--- src/rtl/signed_seg_display.sv ---
// signed_seg_display
//   Captures a signed 8-bit result on a load strobe, converts its magnitude to
//   BCD with a sequential shift-add-3 (double-dabble) FSM, and drives a 4-digit
//   time-multiplexed common-anode seven-segment display as sign + 3 digits.
//   Build option: define ONES_COMP_EN to interpret value as ones' complement
//   (default is two's complement).
module signed_seg_display #(
    parameter int REFRESH_DIV = 100000
) (
    input  logic       clk,
    input  logic       rst,
    input  logic [7:0] value,
    input  logic       load,
    output logic       busy,
    output logic [6:0] seg,
    output logic [3:0] an,
    output logic       dp
);

    localparam int CNT_W = (REFRESH_DIV > 2) ? $clog2(REFRESH_DIV) : 1;
    localparam logic [CNT_W-1:0] CNT_LAST = CNT_W'(REFRESH_DIV - 1);

    localparam logic [6:0] BLANK = 7'h7F;
    localparam logic [6:0] MINUS = 7'b0111111;

    typedef enum logic {
        IDLE,
        CONVERT
    } state_t;

    // Conversion state
    state_t      state;
    logic [2:0]  step;
    logic        sign_r;
    logic [7:0]  mag_r;
    logic [11:0] bcd_r;

    // Display registers, written only when a conversion completes
    logic        disp_valid;
    logic        disp_sign;
    logic [3:0]  disp_hund;
    logic [3:0]  disp_tens;
    logic [3:0]  disp_ones;

    // Scan state
    logic [CNT_W-1:0] cnt;
    logic [1:0]       idx;
    logic [1:0]       idx_next;
    logic             wrap;

    logic [7:0]  mag_in;
    logic [11:0] bcd_adj;
    logic [11:0] bcd_next;
    logic [7:0]  mag_next;
    logic [6:0]  seg_next;

    function automatic logic [6:0] glyph(input logic [3:0] d);
        case (d)
            4'd0:    glyph = 7'b1000000;
            4'd1:    glyph = 7'b1111001;
            4'd2:    glyph = 7'b0100100;
            4'd3:    glyph = 7'b0110000;
            4'd4:    glyph = 7'b0011001;
            4'd5:    glyph = 7'b0010010;
            4'd6:    glyph = 7'b0000010;
            4'd7:    glyph = 7'b1111000;
            4'd8:    glyph = 7'b0000000;
            4'd9:    glyph = 7'b0010000;
            default: glyph = BLANK;
        endcase
    endfunction

    function automatic logic [3:0] add3(input logic [3:0] n);
        add3 = (n >= 4'd5) ? n + 4'd3 : n;
    endfunction

    // Magnitude of the incoming operand
    always_comb begin
        // NOTE: every signal assigned in always_comb gets a default first, so no path can infer a latch.
        mag_in = value;
`ifdef ONES_COMP_EN
        if (value[7]) begin
            mag_in = ~value;
        end
`else
        // Negation modulo 256 yields 128 for -128, matching a 9-bit negate.
        if (value[7]) begin
            mag_in = 8'd0 - value;
        end
`endif
    end

    // One double-dabble step: add 3 to nibbles >= 5, then shift {bcd, mag} left
    always_comb begin
        bcd_adj = {add3(bcd_r[11:8]), add3(bcd_r[7:4]), add3(bcd_r[3:0])};
        {bcd_next, mag_next} = {bcd_adj, mag_r} << 1;
    end

    // Conversion FSM; commits the result to the display registers on the 8th step
    always_ff @(posedge clk or posedge rst) begin
        if (rst) begin
            state      <= IDLE;
            step       <= 3'd0;
            sign_r     <= 1'b0;
            mag_r      <= 8'd0;
            bcd_r      <= 12'd0;
            busy       <= 1'b0;
            disp_valid <= 1'b0;
            disp_sign  <= 1'b0;
            disp_hund  <= 4'd0;
            disp_tens  <= 4'd0;
            disp_ones  <= 4'd0;
        end else begin
            // NOTE: sequential state uses non-blocking assignments so every register samples pre-edge values.
            case (state)
                IDLE: begin
                    if (load) begin
                        sign_r <= value[7];
                        mag_r  <= mag_in;
                        bcd_r  <= 12'd0;
                        step   <= 3'd0;
                        busy   <= 1'b1;
                        state  <= CONVERT;
                    end
                end
                CONVERT: begin
                    bcd_r <= bcd_next;
                    mag_r <= mag_next;
                    step  <= step + 3'd1;
                    if (step == 3'd7) begin
                        disp_valid <= 1'b1;
                        disp_sign  <= sign_r;
                        disp_hund  <= bcd_next[11:8];
                        disp_tens  <= bcd_next[7:4];
                        disp_ones  <= bcd_next[3:0];
                        busy       <= 1'b0;
                        state      <= IDLE;
                    end
                end
                default: begin
                    state <= IDLE;
                    busy  <= 1'b0;
                end
            endcase
        end
    end

    // Next digit index and the glyph that digit will show
    always_comb begin
        wrap     = (cnt == CNT_LAST);
        idx_next = wrap ? idx + 2'd1 : idx;
        seg_next = BLANK;
        if (disp_valid) begin
            case (idx_next)
                2'd0: seg_next = glyph(disp_ones);
                2'd1: seg_next = (disp_hund == 4'd0 && disp_tens == 4'd0) ? BLANK : glyph(disp_tens);
                2'd2: seg_next = (disp_hund == 4'd0) ? BLANK : glyph(disp_hund);
                default: seg_next = disp_sign ? MINUS : BLANK;
            endcase
        end
    end

    // Scan counter and registered an/seg, both driven from the same next index
    always_ff @(posedge clk or posedge rst) begin
        if (rst) begin
            cnt <= '0;
            idx <= 2'd0;
            seg <= BLANK;
            an  <= 4'hF;
        end else begin
            cnt <= wrap ? '0 : cnt + 1'b1;
            idx <= idx_next;
            an  <= ~(4'b0001 << idx_next);
            seg <= seg_next;
        end
    end

    assign dp = 1'b1;

endmodule

--- config.mk ---
export PLATFORM = asap7
export DESIGN_NAME = signed_seg_display
export DESIGN_NICKNAME = d
export VERILOG_FILES = /design/src/rtl/signed_seg_display.sv
export SDC_FILE = /design/constraint.sdc
export NUM_CORES = 1
export LEC_CHECK = 0
export BUFFER_PORTS_ARGS = -buffer_cell BUFx2_ASAP7_75t_R
export CORE_AREA = 1 1 13.4 16
export CORNER = WC
export DETAILED_ROUTE_END_ITERATION = 8
export DIE_AREA = 0 0 14.4 17
export PLACE_DENSITY = 0.6
export SLEW_MARGIN = 20
export SYNTH_ARGS = -nofsm -noshare
export SYNTH_HDL_FRONTEND = slang
export SYNTH_SLANG_ARGS = --single-unit
--- constraint.sdc ---
# times in ps, capacitances in fF
create_clock -name clk -period 720 [get_ports clk]
set_input_delay 108 -clock clk [delete_from_list [all_inputs] [get_ports clk]]
set_output_delay 108 -clock clk [all_outputs]
set_load 3 [all_outputs]
==> results of run 1 <==
## per-layer routing
metal	track usage [%]	part of all wire, %	up-vias
M4	1.85	6.5	15
M7	0	0	-
M6	0	0	0
M5	1.53	1.7	0
M2	11.4	39	2311
M1	-	-	1611
M3	11.7	53	150
## critical path, stage by stage, from the launching register on
cell         delay, ps
DFFASRHQNx1        126
OR5x1              103
OR3x1               76
OR3x1               91
MAJx2               65
OA221x2             56
OR3x1               45
## per-stage QoR
stage          cell area (um2)  power [mW]
2_1_floorplan             65.9       0.365
3_3_place_gp              68.8       0.383
3_5_place_dp              68.8       0.386
4_1_cts                   70.5       0.448
5_1_grt                   70.5       0.465
6_report                  70.5       0.445
## cells by family after synthesis
| family | synth area share [%] |
|---|---|
| AO/OA/AOI/OAI | 21.3 |
| other | 0.0696 |
| AND/OR/NAND/NOR | 22.9 |
| buffers and inverters | 6.99 |
| adder cells (fa/ha/maj) | 0.418 |
| flip-flops | 42.2 |
| XOR/XNOR | 6.13 |
## registers in the layout, summed over array words and instances (netlist names)
register    flops
an              4
bcd_r          12
busy            1
cnt            17
disp_hund       4
disp_ones       4
disp_sign       1
disp_tens       4
disp_valid      1
idx             2
mag_r           8
seg             7
sign_r          1
state           1
step            3
## cells in the mapped netlist (4+ instances only)
master / count / area [um2]
AOI21x1: 7 / 0.816
AND2x2: 16 / 1.40
AND4x1: 4 / 0.408
OR3x1: 30 / 2.62
NAND2x1: 39 / 3.41
AO21x1: 32 / 2.80
AND3x1: 27 / 2.36
BUFx2: 32 / 2.33
OR4x1: 9 / 0.919
DFFASRHQNx1: 70 / 26.5
NOR2x1: 8 / 0.700
XNOR2x2: 14 / 2.25
OAI21x1: 26 / 3.03
INVx1: 47 / 2.06
XOR2x2: 10 / 1.60
OA211x2: 12 / 1.40
NOR3x1: 4 / 0.642
OR5x1: 5 / 0.583
OR2x2: 12 / 1.05
OA21x2: 27 / 2.76
## area by class of cell
class                      instances  area share [%]
tap                              110            4.55
clock buffer                      14            2.19
sequential                        70            37.7
inverter                          47            2.96
clock inverter                     2           0.228
tie                               71            4.41
timing repair buffer              27            2.81
multi-input combinational        300            45.2
## placed cells by master, fill, tap and decap left out, drive strengths merged, types with 2 or more instances in the layout
cell | Yosys | routed
TIEHI | 1 | 71
DFFASRHQN | 70 | 70
INV | 47 | 49
BUF | 32 | 41
NAND2 | 39 | 39
AO21 | 32 | 32
OR3 | 30 | 30
OA21 | 27 | 27
AND3 | 27 | 27
OAI21 | 26 | 26
AND2 | 16 | 16
XNOR2 | 14 | 14
OA211 | 12 | 12
OR2 | 12 | 12
XOR2 | 10 | 10
OR4 | 9 | 9
NOR2 | 8 | 8
AOI21 | 7 | 7
OR5 | 5 | 5
AND4 | 4 | 4
NOR3 | 4 | 4
OAI22 | 2 | 2
MAJ | 2 | 2
AOI221 | 2 | 2
AOI211 | 2 | 2
AO31 | 2 | 2
AO221 | 2 | 2
## path summary, 6_finish.rpt
| path | endpoint | slack [ps] | depth (start not counted) |
|---|---|---|---|
| setup / recovery | seg[5] | 148 | 6 |
| min in group clk | mag_r[3] | 55 | 3 |
| hold / removal | cnt[5] | 47 | 2 |
| setup reg to reg | seg[5] | 148 | 6 |
| hold reg to reg | disp_sign | 83 | 1 |
| max in group asynchronous | step[1] | 495 | 3 |
## power by group through the flow
| stage | registers [mW] | logic (mW) | clock network (mW) |
|---|---|---|---|
| global route | 0.169 | 0.230 | 0.0663 |
| global placement | 0.167 | 0.216 | 0 |
| floorplan | 0.144 | 0.221 | 0 |
| detailed placement | 0.168 | 0.218 | 0 |
| CTS | 0.166 | 0.219 | 0.0633 |
| finish | 0.165 | 0.218 | 0.0621 |
==> flow_metrics.env, run 1 <==
export IMPL_status="complete, no violations"
export IMPL_min_delay_path_class="in -> async"
export IMPL_numPortBuffers=22
export IMPL_layout_drive_gt1_share_pct=26.7
export IMPL_die_height_um=17
export IMPL_syn_avg_cell_area_um2=0.140
export IMPL_num_antenna_cells=0
export IMPL_max_cap_violations=0
export IMPL_ys_async_sr_fraction_pct=100
export IMPL_worst_slack_ps=148
export IMPL_post_place_ws_ps=154
export IMPL_grt_pass1_vias=3765
export IMPL_drt_initial_drc_count=88
export IMPL_ctsHoldBuffers=0
export IMPL_criticalPathCategory="reg -> reg"
export IMPL_core_area_um2=184
export IMPL_clk_pin_slew_ps=34
export IMPL_syn_area_um2=62.8
export IMPL_cp_arrival_ps=657
export IMPL_rows=55
export IMPL_peakVddDrop_uv=1400
export IMPL_end_kind="flop"
export IMPL_grt_ovfl_total=0
export IMPL_startpoint="cnt[0]"
export IMPL_tightest_slew_ps=207
export IMPL_final_util_pct=38.4
export IMPL_io_pins=24
export IMPL_cts_resized=0
export IMPL_yosysUniqueCellTypes=33
export IMPL_finalMaxSlewViolations=0
export IMPL_vias=4087
export IMPL_cts_root_to_sink_buffers=2
export IMPL_wl_per_cell_um=1.64
export IMPL_seq_area_frac_synth_pct=42.2
export IMPL_placedCellCount=625
export IMPL_nFillCells=899
export IMPL_wl_um=1050
export IMPL_p_leak_nw=655
export IMPL_slew_headroom_pct=35.2
export IMPL_rr_startpoint="cnt[0]"
export IMPL_clk_latency_ps=93
export IMPL_skew_ps=6.05
export IMPL_die_x_um=14.4
export IMPL_tns_ps=0
export IMPL_crit_fanout=9
export IMPL_drc_errors=0
export IMPL_rsz0062_at_grt="false"
export IMPL_gp_congestion=0.532
export IMPL_switching_power_mw=0.173
export IMPL_power_density_nw_per_um2=6310
export IMPL_setup_violations=0
export IMPL_cts_root_buf="BUFx4"
export IMPL_layout_nets=537
export IMPL_cp_required_ps=805
export IMPL_synth_seq_cells=70
export IMPL_dp_hpwl_um=765
export IMPL_ys_flop_type="DFFASRHQNx1"
export IMPL_syn_to_final_growth_pct=12.2
export IMPL_initial_core_util_pct=34.2
export IMPL_multi_input_area_um2=31.8
export IMPL_postCtsSetupBuffers=0
export IMPL_grt_pass1_wl_um=1740
export IMPL_h_tree_depth=3
export IMPL_finalHoldViolations=0
export IMPL_holdWs_ps=46.6
export IMPL_final_cell_count_no_fill=641
export IMPL_numCtsBuffers=9
export IMPL_seq_power_share_pct=37.1
export IMPL_finalCritPeriodShare_pct=79.5
export IMPL_comb_power_share_pct=48.9
export IMPL_fin_crit_ps=572
export IMPL_fmax_mhz=1750
export IMPL_grt_util_all_layers_pct=5.45
export IMPL_vias_per_cell=6.38
export IMPL_ant_nets=0
export IMPL_ys_warn_count=1
export IMPL_cts_tree="built"
export IMPL_m2_length_um=406
export IMPL_grt_max_degree=41
export IMPL_dieArea_um2=245
export IMPL_dr_pass1_iters=3
export IMPL_regArea_um2=26.5
export IMPL_p_sw_share_pct=38.8
export IMPL_cts_sinks=70
export IMPL_wl_m4_um=68
export IMPL_cp_start_kind="flop"
export IMPL_power_internal_mw=0.272
export IMPL_dr_wl_m3_um=558
export IMPL_syn_inst=450
export IMPL_p_clk_share_pct=14.0
(Power assumes the default switching activity.)
==> run 2: changes to the inputs <==
--- a/config.mk
+++ b/config.mk
@@ -5,11 +5,12 @@
 export SDC_FILE = /design/constraint.sdc
 export NUM_CORES = 1
 export LEC_CHECK = 0
+export ABC_AREA = 1
 export BUFFER_PORTS_ARGS = -buffer_cell BUFx2_ASAP7_75t_R
-export CORE_AREA = 1 1 13.4 16
+export CORE_AREA = 1 1 13.2 15.8
 export CORNER = WC
 export DETAILED_ROUTE_END_ITERATION = 8
-export DIE_AREA = 0 0 14.4 17
+export DIE_AREA = 0 0 14.2 16.8
 export PLACE_DENSITY = 0.6
 export SLEW_MARGIN = 20
 export SYNTH_ARGS = -nofsm -noshare
==> constraint.sdc (replaced) <==
# times in ps, capacitances in fF
create_clock -name clk -period 570 [get_ports clk]
set_input_delay 85.5 -clock clk [delete_from_list [all_inputs] [get_ports clk]]
set_output_delay 85.5 -clock clk [all_outputs]
set_load 3 [all_outputs]
==> run 2 against run 1 <==
Fmax up 20%. Worst hold slack worse by 20 ps. Die area decreased by 2.5%. Setup slack worse by 56 ps. Register-to-register slack got worse by 56 ps. Clock-buffer cell count is 2 lower. Sequential share of layout area fell by 0.23 points. Area after synthesis shrank 3.5%. Largest cell class unchanged. Flip-flop and latch count is the same.
==> flow_metrics.env, run 2 <==
export IMPL_rsz0062_at_grt="false"
export IMPL_synth_fa_ha_area_share_pct=0
export IMPL_yosysMostFrequentCell="INVx1"
export IMPL_nFillCells=868
export IMPL_syn_avg_cell_area_um2=0.138
export IMPL_grt_util_all_layers_pct=5.15
export IMPL_min_delay_path_class="in -> async"
export IMPL_finalPower_mw=0.497
export IMPL_grt_pass1_wl_um=1600
export IMPL_fmax_mhz=2090
export IMPL_initial_core_util_pct=34.2
export IMPL_grt_ovfl_total=0
export IMPL_seq_area_frac_synth_pct=43.8
export IMPL_drc_errors=0
export IMPL_dp_hpwl_um=726
export IMPL_finalHoldViolations=0
export IMPL_finalMaxSlewViolations=0
export IMPL_top_regs="cnt x17, bcd_r x12, mag_r x8"
export IMPL_worst_slack_ps=91.9
export IMPL_cts_resized=0
export IMPL_synth_xor_area_share_pct=6.35
export IMPL_wl_per_cell_um=1.40
export IMPL_largest_reg_flops=17
export IMPL_rows=54
export IMPL_synth_comb_area_leader="simple AND/OR/NAND/NOR gates"
export IMPL_yosysUniqueCellTypes=30
export IMPL_p_leak_nw=658
export IMPL_cts_tree="built"
export IMPL_clk_latency_ps=94
export IMPL_cp_start_kind="flop"
export IMPL_syn_inst=440
export IMPL_cts_sinks=70
export IMPL_synth_seq_cells=70
export IMPL_peakVddDrop_uv=1880
export IMPL_die_height_um=16.8
export IMPL_vias=3632
export IMPL_die_x_um=14.2
export IMPL_yosysTopAreaCellShare_pct=43.8
export IMPL_end_kind="flop"
export IMPL_tightest_slew_ps=157
export IMPL_yosys_top_cells_area="DFFASRHQNx1, NOR2x1, INVx1"
export IMPL_num_antenna_cells=0
export IMPL_wl_um=915
export IMPL_setup_violations=0
export IMPL_grt_pass1_vias=3600
export IMPL_cts_root_buf="BUFx4"
export IMPL_syn_area_um2=60.6
export IMPL_h_tree_depth=3
export IMPL_cp_arrival_ps=542
export IMPL_ant_nets=0
export IMPL_yosys_area_top_type="DFFASRHQNx1"
export IMPL_cp_required_ps=634
export IMPL_tns_ps=0
export IMPL_fin_crit_ps=478
export IMPL_synth_common_cells="INVx1, DFFASRHQNx1, NOR2x1"
export IMPL_layout_nets=553
export IMPL_finalCritPeriodShare_pct=83.9
export IMPL_numPortBuffers=22
export IMPL_synth_compound_area_share_pct=17.8
export IMPL_ys_async_sr_fraction_pct=100
export IMPL_dr_pass1_iters=3
export IMPL_ys_warn_count=1
export IMPL_criticalPathCategory="reg -> reg"
export IMPL_numCtsBuffers=9
export IMPL_io_pins=24
export IMPL_ys_flop_type="DFFASRHQNx1"
export IMPL_final_common_cell="INVx1"
export IMPL_vias_per_cell=5.55
export IMPL_final_cell_mix="INVx1, TIEHIx1, DFFASRHQNx1"
export IMPL_syn_to_final_growth_pct=17.0
export IMPL_layout_drive_gt1_share_pct=23.9
export IMPL_cts_root_to_sink_buffers=2
export IMPL_placed_cell_area_um2=68.2
export IMPL_grt_max_degree=51
export IMPL_drt_initial_drc_count=64
export IMPL_gp_congestion=0.498
export IMPL_skew_ps=7.12
export IMPL_max_cap_violations=0
export IMPL_post_place_ws_ps=97.6
export IMPL_slew_headroom_pct=50.8
export IMPL_final_cell_count_no_fill=655
export IMPL_power_density_nw_per_um2=7010
export IMPL_yosys_area_share_simple_pct=24.2
export IMPL_dieArea_um2=239
export IMPL_crit_fanout=6
export IMPL_clk_pin_slew_ps=37
export IMPL_core_area_um2=177
export IMPL_final_area_um2=70.9
export IMPL_status="complete, no violations"
export IMPL_placedCellCount=636
export IMPL_top_register="cnt"
-- run 2: cell type report --
| class | instances | area, um2 | share of cell area, % |
|---|---|---|---|
| multi-input cells | 269 | 29.3 | 41.3 |
| well taps | 108 | 3.15 | 4.44 |
| clock inverters | 4 | 0.612 | 0.864 |
| tie cells | 71 | 3.11 | 4.38 |
| repair buffers | 29 | 2.51 | 3.54 |
| flip-flops and latches | 70 | 26.5 | 37.4 |
| inverters | 92 | 4.20 | 5.92 |
| clock buffers | 12 | 1.53 | 2.16 |
-- run 2: path summary, 6_finish.rpt --
kind	depth (start not counted)	slack, ps	startpoint	end
max	10	92	cnt[10]	seg[3]
min	3	27	rst	cnt[4]
max reg2reg	10	92	cnt[10]	seg[3]
min reg2reg	0	91	cnt[0]	cnt[0]
max in group asynchronous	5	398	rst	disp_tens[0]
min in group clk	2	29	value[0]	mag_r[0]
-- run 2: routing by layer --
metal	vias up	wire, um	global-route usage (%)
M6	0	0	0
M4	19	48	1.72
M1	1522	-	-
M7	-	0	0
M5	0	19	1.68
M2	2005	376	11.2
M3	86	472	10.6
-- run 2: kinds of logic after synthesis --
group	count (synthesis)
and+or+nand+nor	147
DFF	70
AOI/OAI and AO/OA	98
xor gates and xnor gates	24
buffers and inverters	100
other	1
-- run 2: power breakdown --
part	internal, mW	switching [mW]	leakage, nW	total [mW]
registers	0.145	0.0284	156	0.173
logic	0.115	0.122	468	0.237
clock network	0.0430	0.0436	34.4	0.0866
-- run 2: what timing repair did --
| action | in CTS | in global routing |
|---|---|---|
| endpoints found under the hold margin | 0 | 8 |
| hold buffers | 0 | 1 |
| setup buffers | 0 | 0 |
-- run 2: per-stage QoR --
stage | utilization [%] | hold slack [ps]
after floorplan | - | 86.1
after global placement | 38.5 | 88.4
after detailed placement | 38.5 | 89.9
after CTS | 39.7 | 26.0
after global routing | 40.0 | 19.0
final | 40.0 | 27.0
-- run 2: critical path, cell delays in order, from the launching register on --
cell	delay, ps
DFFASRHQNx1	118
INVx2	32
NAND2x2	26
NOR3x2	39
INVx2	35
OAI21x1	30
AOI21x1	65
NAND2x1	31
OAI21x1	23
NOR2x2	28
NAND2x2	17
==> run 3: changes to the inputs <==
--- a/config.mk
+++ b/config.mk
@@ -5,12 +5,12 @@
 export SDC_FILE = /design/constraint.sdc
 export NUM_CORES = 1
 export LEC_CHECK = 0
-export ABC_AREA = 1
+export ABC_AREA = 0
 export BUFFER_PORTS_ARGS = -buffer_cell BUFx2_ASAP7_75t_R
-export CORE_AREA = 1 1 13.2 15.8
+export CORE_AREA = 1 1 13.4 16
 export CORNER = WC
 export DETAILED_ROUTE_END_ITERATION = 8
-export DIE_AREA = 0 0 14.2 16.8
+export DIE_AREA = 0 0 14.4 17
 export PLACE_DENSITY = 0.6
 export SLEW_MARGIN = 20
 export SYNTH_ARGS = -nofsm -noshare
==> constraint.sdc (replaced) <==
# times in ps, capacitances in fF
create_clock -name clk -period 463 [get_ports clk]
set_input_delay 69.45 -clock clk [delete_from_list [all_inputs] [get_ports clk]]
set_output_delay 69.45 -clock clk [all_outputs]
set_load 3 [all_outputs]
==> run 3 against run 2 <==
The run now ends with setup timing unresolved. Critical path depth fell by 4. Via count rose by 20%. Sequential share of layout area fell by 2.3 points. Critical endpoint is now seg[2]. Largest power group unchanged.
==> flow_metrics.env, run 3 (synthesized netlist as in run 1, its figures left out) <==
export IMPL_r2r_cells=6
export IMPL_gp_congestion=0.527
export IMPL_worst_path_largest_cell_delay_ps=102
export IMPL_cp_arrival_ps=571
export IMPL_layout_nets=593
export IMPL_whs_endpoint="mag_r[3]"
export IMPL_slowest_stage="DFFASRHQNx1"
export IMPL_dr_wl_m3_um=607
export IMPL_dp_hpwl_um=822
export IMPL_violations="setup timing"
export IMPL_final_common_cell="TIEHIx1"
export IMPL_grt_max_degree=44
export IMPL_cp_cell_sequence="OR5x1, OR3x1, OR4x1, XNOR2x2, OA211x2, OR3x1"
export IMPL_finalPower_mw=0.713
export IMPL_ctsHoldBuffers=0
export IMPL_cts_tree="built"
export IMPL_grt_ovfl_total=0
export IMPL_tns_ps=-129
export IMPL_crit_fanout=4
export IMPL_numPortBuffers=22
export IMPL_clk_latency_ps=94
export IMPL_num_antenna_cells=0
export IMPL_fin_crit_ps=483
export IMPL_rr_startpoint="cnt[0]"
export IMPL_cts_root_to_sink_buffers=2
export IMPL_drc_errors=0
export IMPL_max_cap_violations=0
export IMPL_clk_pin_slew_ps=36
export IMPL_m2_length_um=414
export IMPL_peakVddDrop_uv=2260
export IMPL_rows=55
export IMPL_status="complete, but fails checks"
export IMPL_dr_pass1_iters=3
export IMPL_cp_start_kind="flop"
export IMPL_cts_sinks=70
export IMPL_setup_violations=10
export IMPL_vias=4358
export IMPL_finalCritPeriodShare_pct=104
export IMPL_dieArea_um2=245
export IMPL_layout_drive_gt1_share_pct=34.2
export IMPL_whs_path_depth=3
export IMPL_routed_top_layer="M5"
export IMPL_io_pins=24
export IMPL_skew_ps=6.04
export IMPL_rsz0062_at_grt="true"
export IMPL_nFillCells=899
export IMPL_p_leak_nw=783
export IMPL_h_tree_depth=3
export IMPL_finalHoldViolations=0
export IMPL_wl_per_cell_um=1.59
export IMPL_grt_util_all_layers_pct=5.78
export IMPL_die_x_um=14.4
export IMPL_wl_m4_um=70
export IMPL_drt_initial_drc_count=94
export IMPL_power_density_nw_per_um2=9430
export IMPL_wl_um=1110
export IMPL_hp_start="value[3]"
export IMPL_syn_to_final_growth_pct=20.4
export IMPL_reg2reg_setup_slack_ps=-20
export IMPL_slew_headroom_pct=29.3
export IMPL_numCtsBuffers=9
export IMPL_top_register="cnt"
export IMPL_finalMaxSlewViolations=0
export IMPL_cp_required_ps=551
export IMPL_core_area_um2=184
export IMPL_grt_pass1_wl_um=1860
export IMPL_final_cell_mix="TIEHIx1, DFFASRHQNx1, BUFx2"
export IMPL_min_delay_path_class="in -> reg"
export IMPL_end_kind="flop"
export IMPL_die_height_um=17
export IMPL_fmax_mhz=2070
export IMPL_initial_core_util_pct=34.2
export IMPL_grt_pass1_vias=4176
export IMPL_vias_per_cell=6.25
export IMPL_ant_nets=0
export IMPL_worst_slack_ps=-20.0
export IMPL_timing_rr_end="seg[2]"
export IMPL_tightest_slew_ps=226
export IMPL_critPathMostFrequentCell="OR3x1"
export IMPL_top_regs="cnt x17, bcd_r x12, mag_r x8"
export IMPL_largest_reg_flops=17
export IMPL_criticalPathCategory="reg -> reg"
export IMPL_cts_root_buf="BUFx4"
-- run 3: cell types whose count changed in the layout (fill, tap and decap cells not counted), sizes merged, moves of 13 or more --
cell,previous run,this run
AO22,14,1
BUF,41,96
INV,95,50
NOR2,60,8
OA21,14,27
OR3,7,30
-- run 3: repair_timing --
item                                    in CTS  in global routing
cloned                                       1                  0
setup buffers                                2                  6
pin swaps                                   13                 16
endpoints found under the setup margin      14                 16
resized for setup                            8                  9
-- run 3: layer usage --
metal / vias up / GRT usage (%)
M7: - / 0
M4: 18 / 2.27
M1: 1722 / -
M6: 0 / 0
M2: 2486 / 11.5
M5: 0 / 1.41
M3: 132 / 12.8
-- run 3: layout make-up --
| class | instances | area, um2 | share of cell area, % |
|---|---|---|---|
| timing repair buffer | 83 | 6.72 | 8.89 |
| tie | 71 | 3.11 | 4.11 |
| clock inverter | 3 | 0.277 | 0.366 |
| tap | 110 | 3.21 | 4.24 |
| clock buffer | 13 | 1.68 | 2.22 |
| inverter | 47 | 2.11 | 2.80 |
| multi-input combinational | 300 | 32.0 | 42.3 |
| sequential | 70 | 26.5 | 35.1 |
-- run 3: worst max-delay path, delay by kind of cell, from the launching register on --
family	cells	cell delay (ps)
and+or+nand+nor	4	264
xor gates and xnor gates	1	52
DFF	1	102
AOI/OAI and AO/OA	1	58
-- run 3: power breakdown --
| group | total [mW] | internal (mW) | switching (mW) |
|---|---|---|---|
| Clock | 0.107 | 0.0556 | 0.0514 |
| Combinational | 0.366 | 0.192 | 0.173 |
| Sequential | 0.240 | 0.190 | 0.0502 |
-- run 3: worst max path at each step --
stage	end	cells after the start	startpoint
3_3_place_gp	seg[3]	7	cnt[0]
6_report	seg[2]	6	cnt[0]
4_1_cts	seg[3]	7	cnt[3]
3_5_place_dp	cnt[16]	7	cnt[2]
2_1_floorplan	seg[5]	7	cnt[0]
5_1_grt	seg[3]	7	cnt[2]
-- run 3: per-stage QoR --
stage	hold slack (ps)	setup WS, ps	std cells	instance area [um2]	utilization, %
floorplan	82.2	-67.0	520	65.9	-
global placement	87.4	-23.5	672	72.4	39.4
detailed placement	85.5	-27.4	672	72.4	39.4
CTS	10.8	-28.1	691	74.9	40.8
global route	4.21	-33.3	697	75.6	41.2
finish	13.9	-20.0	697	75.6	41.2
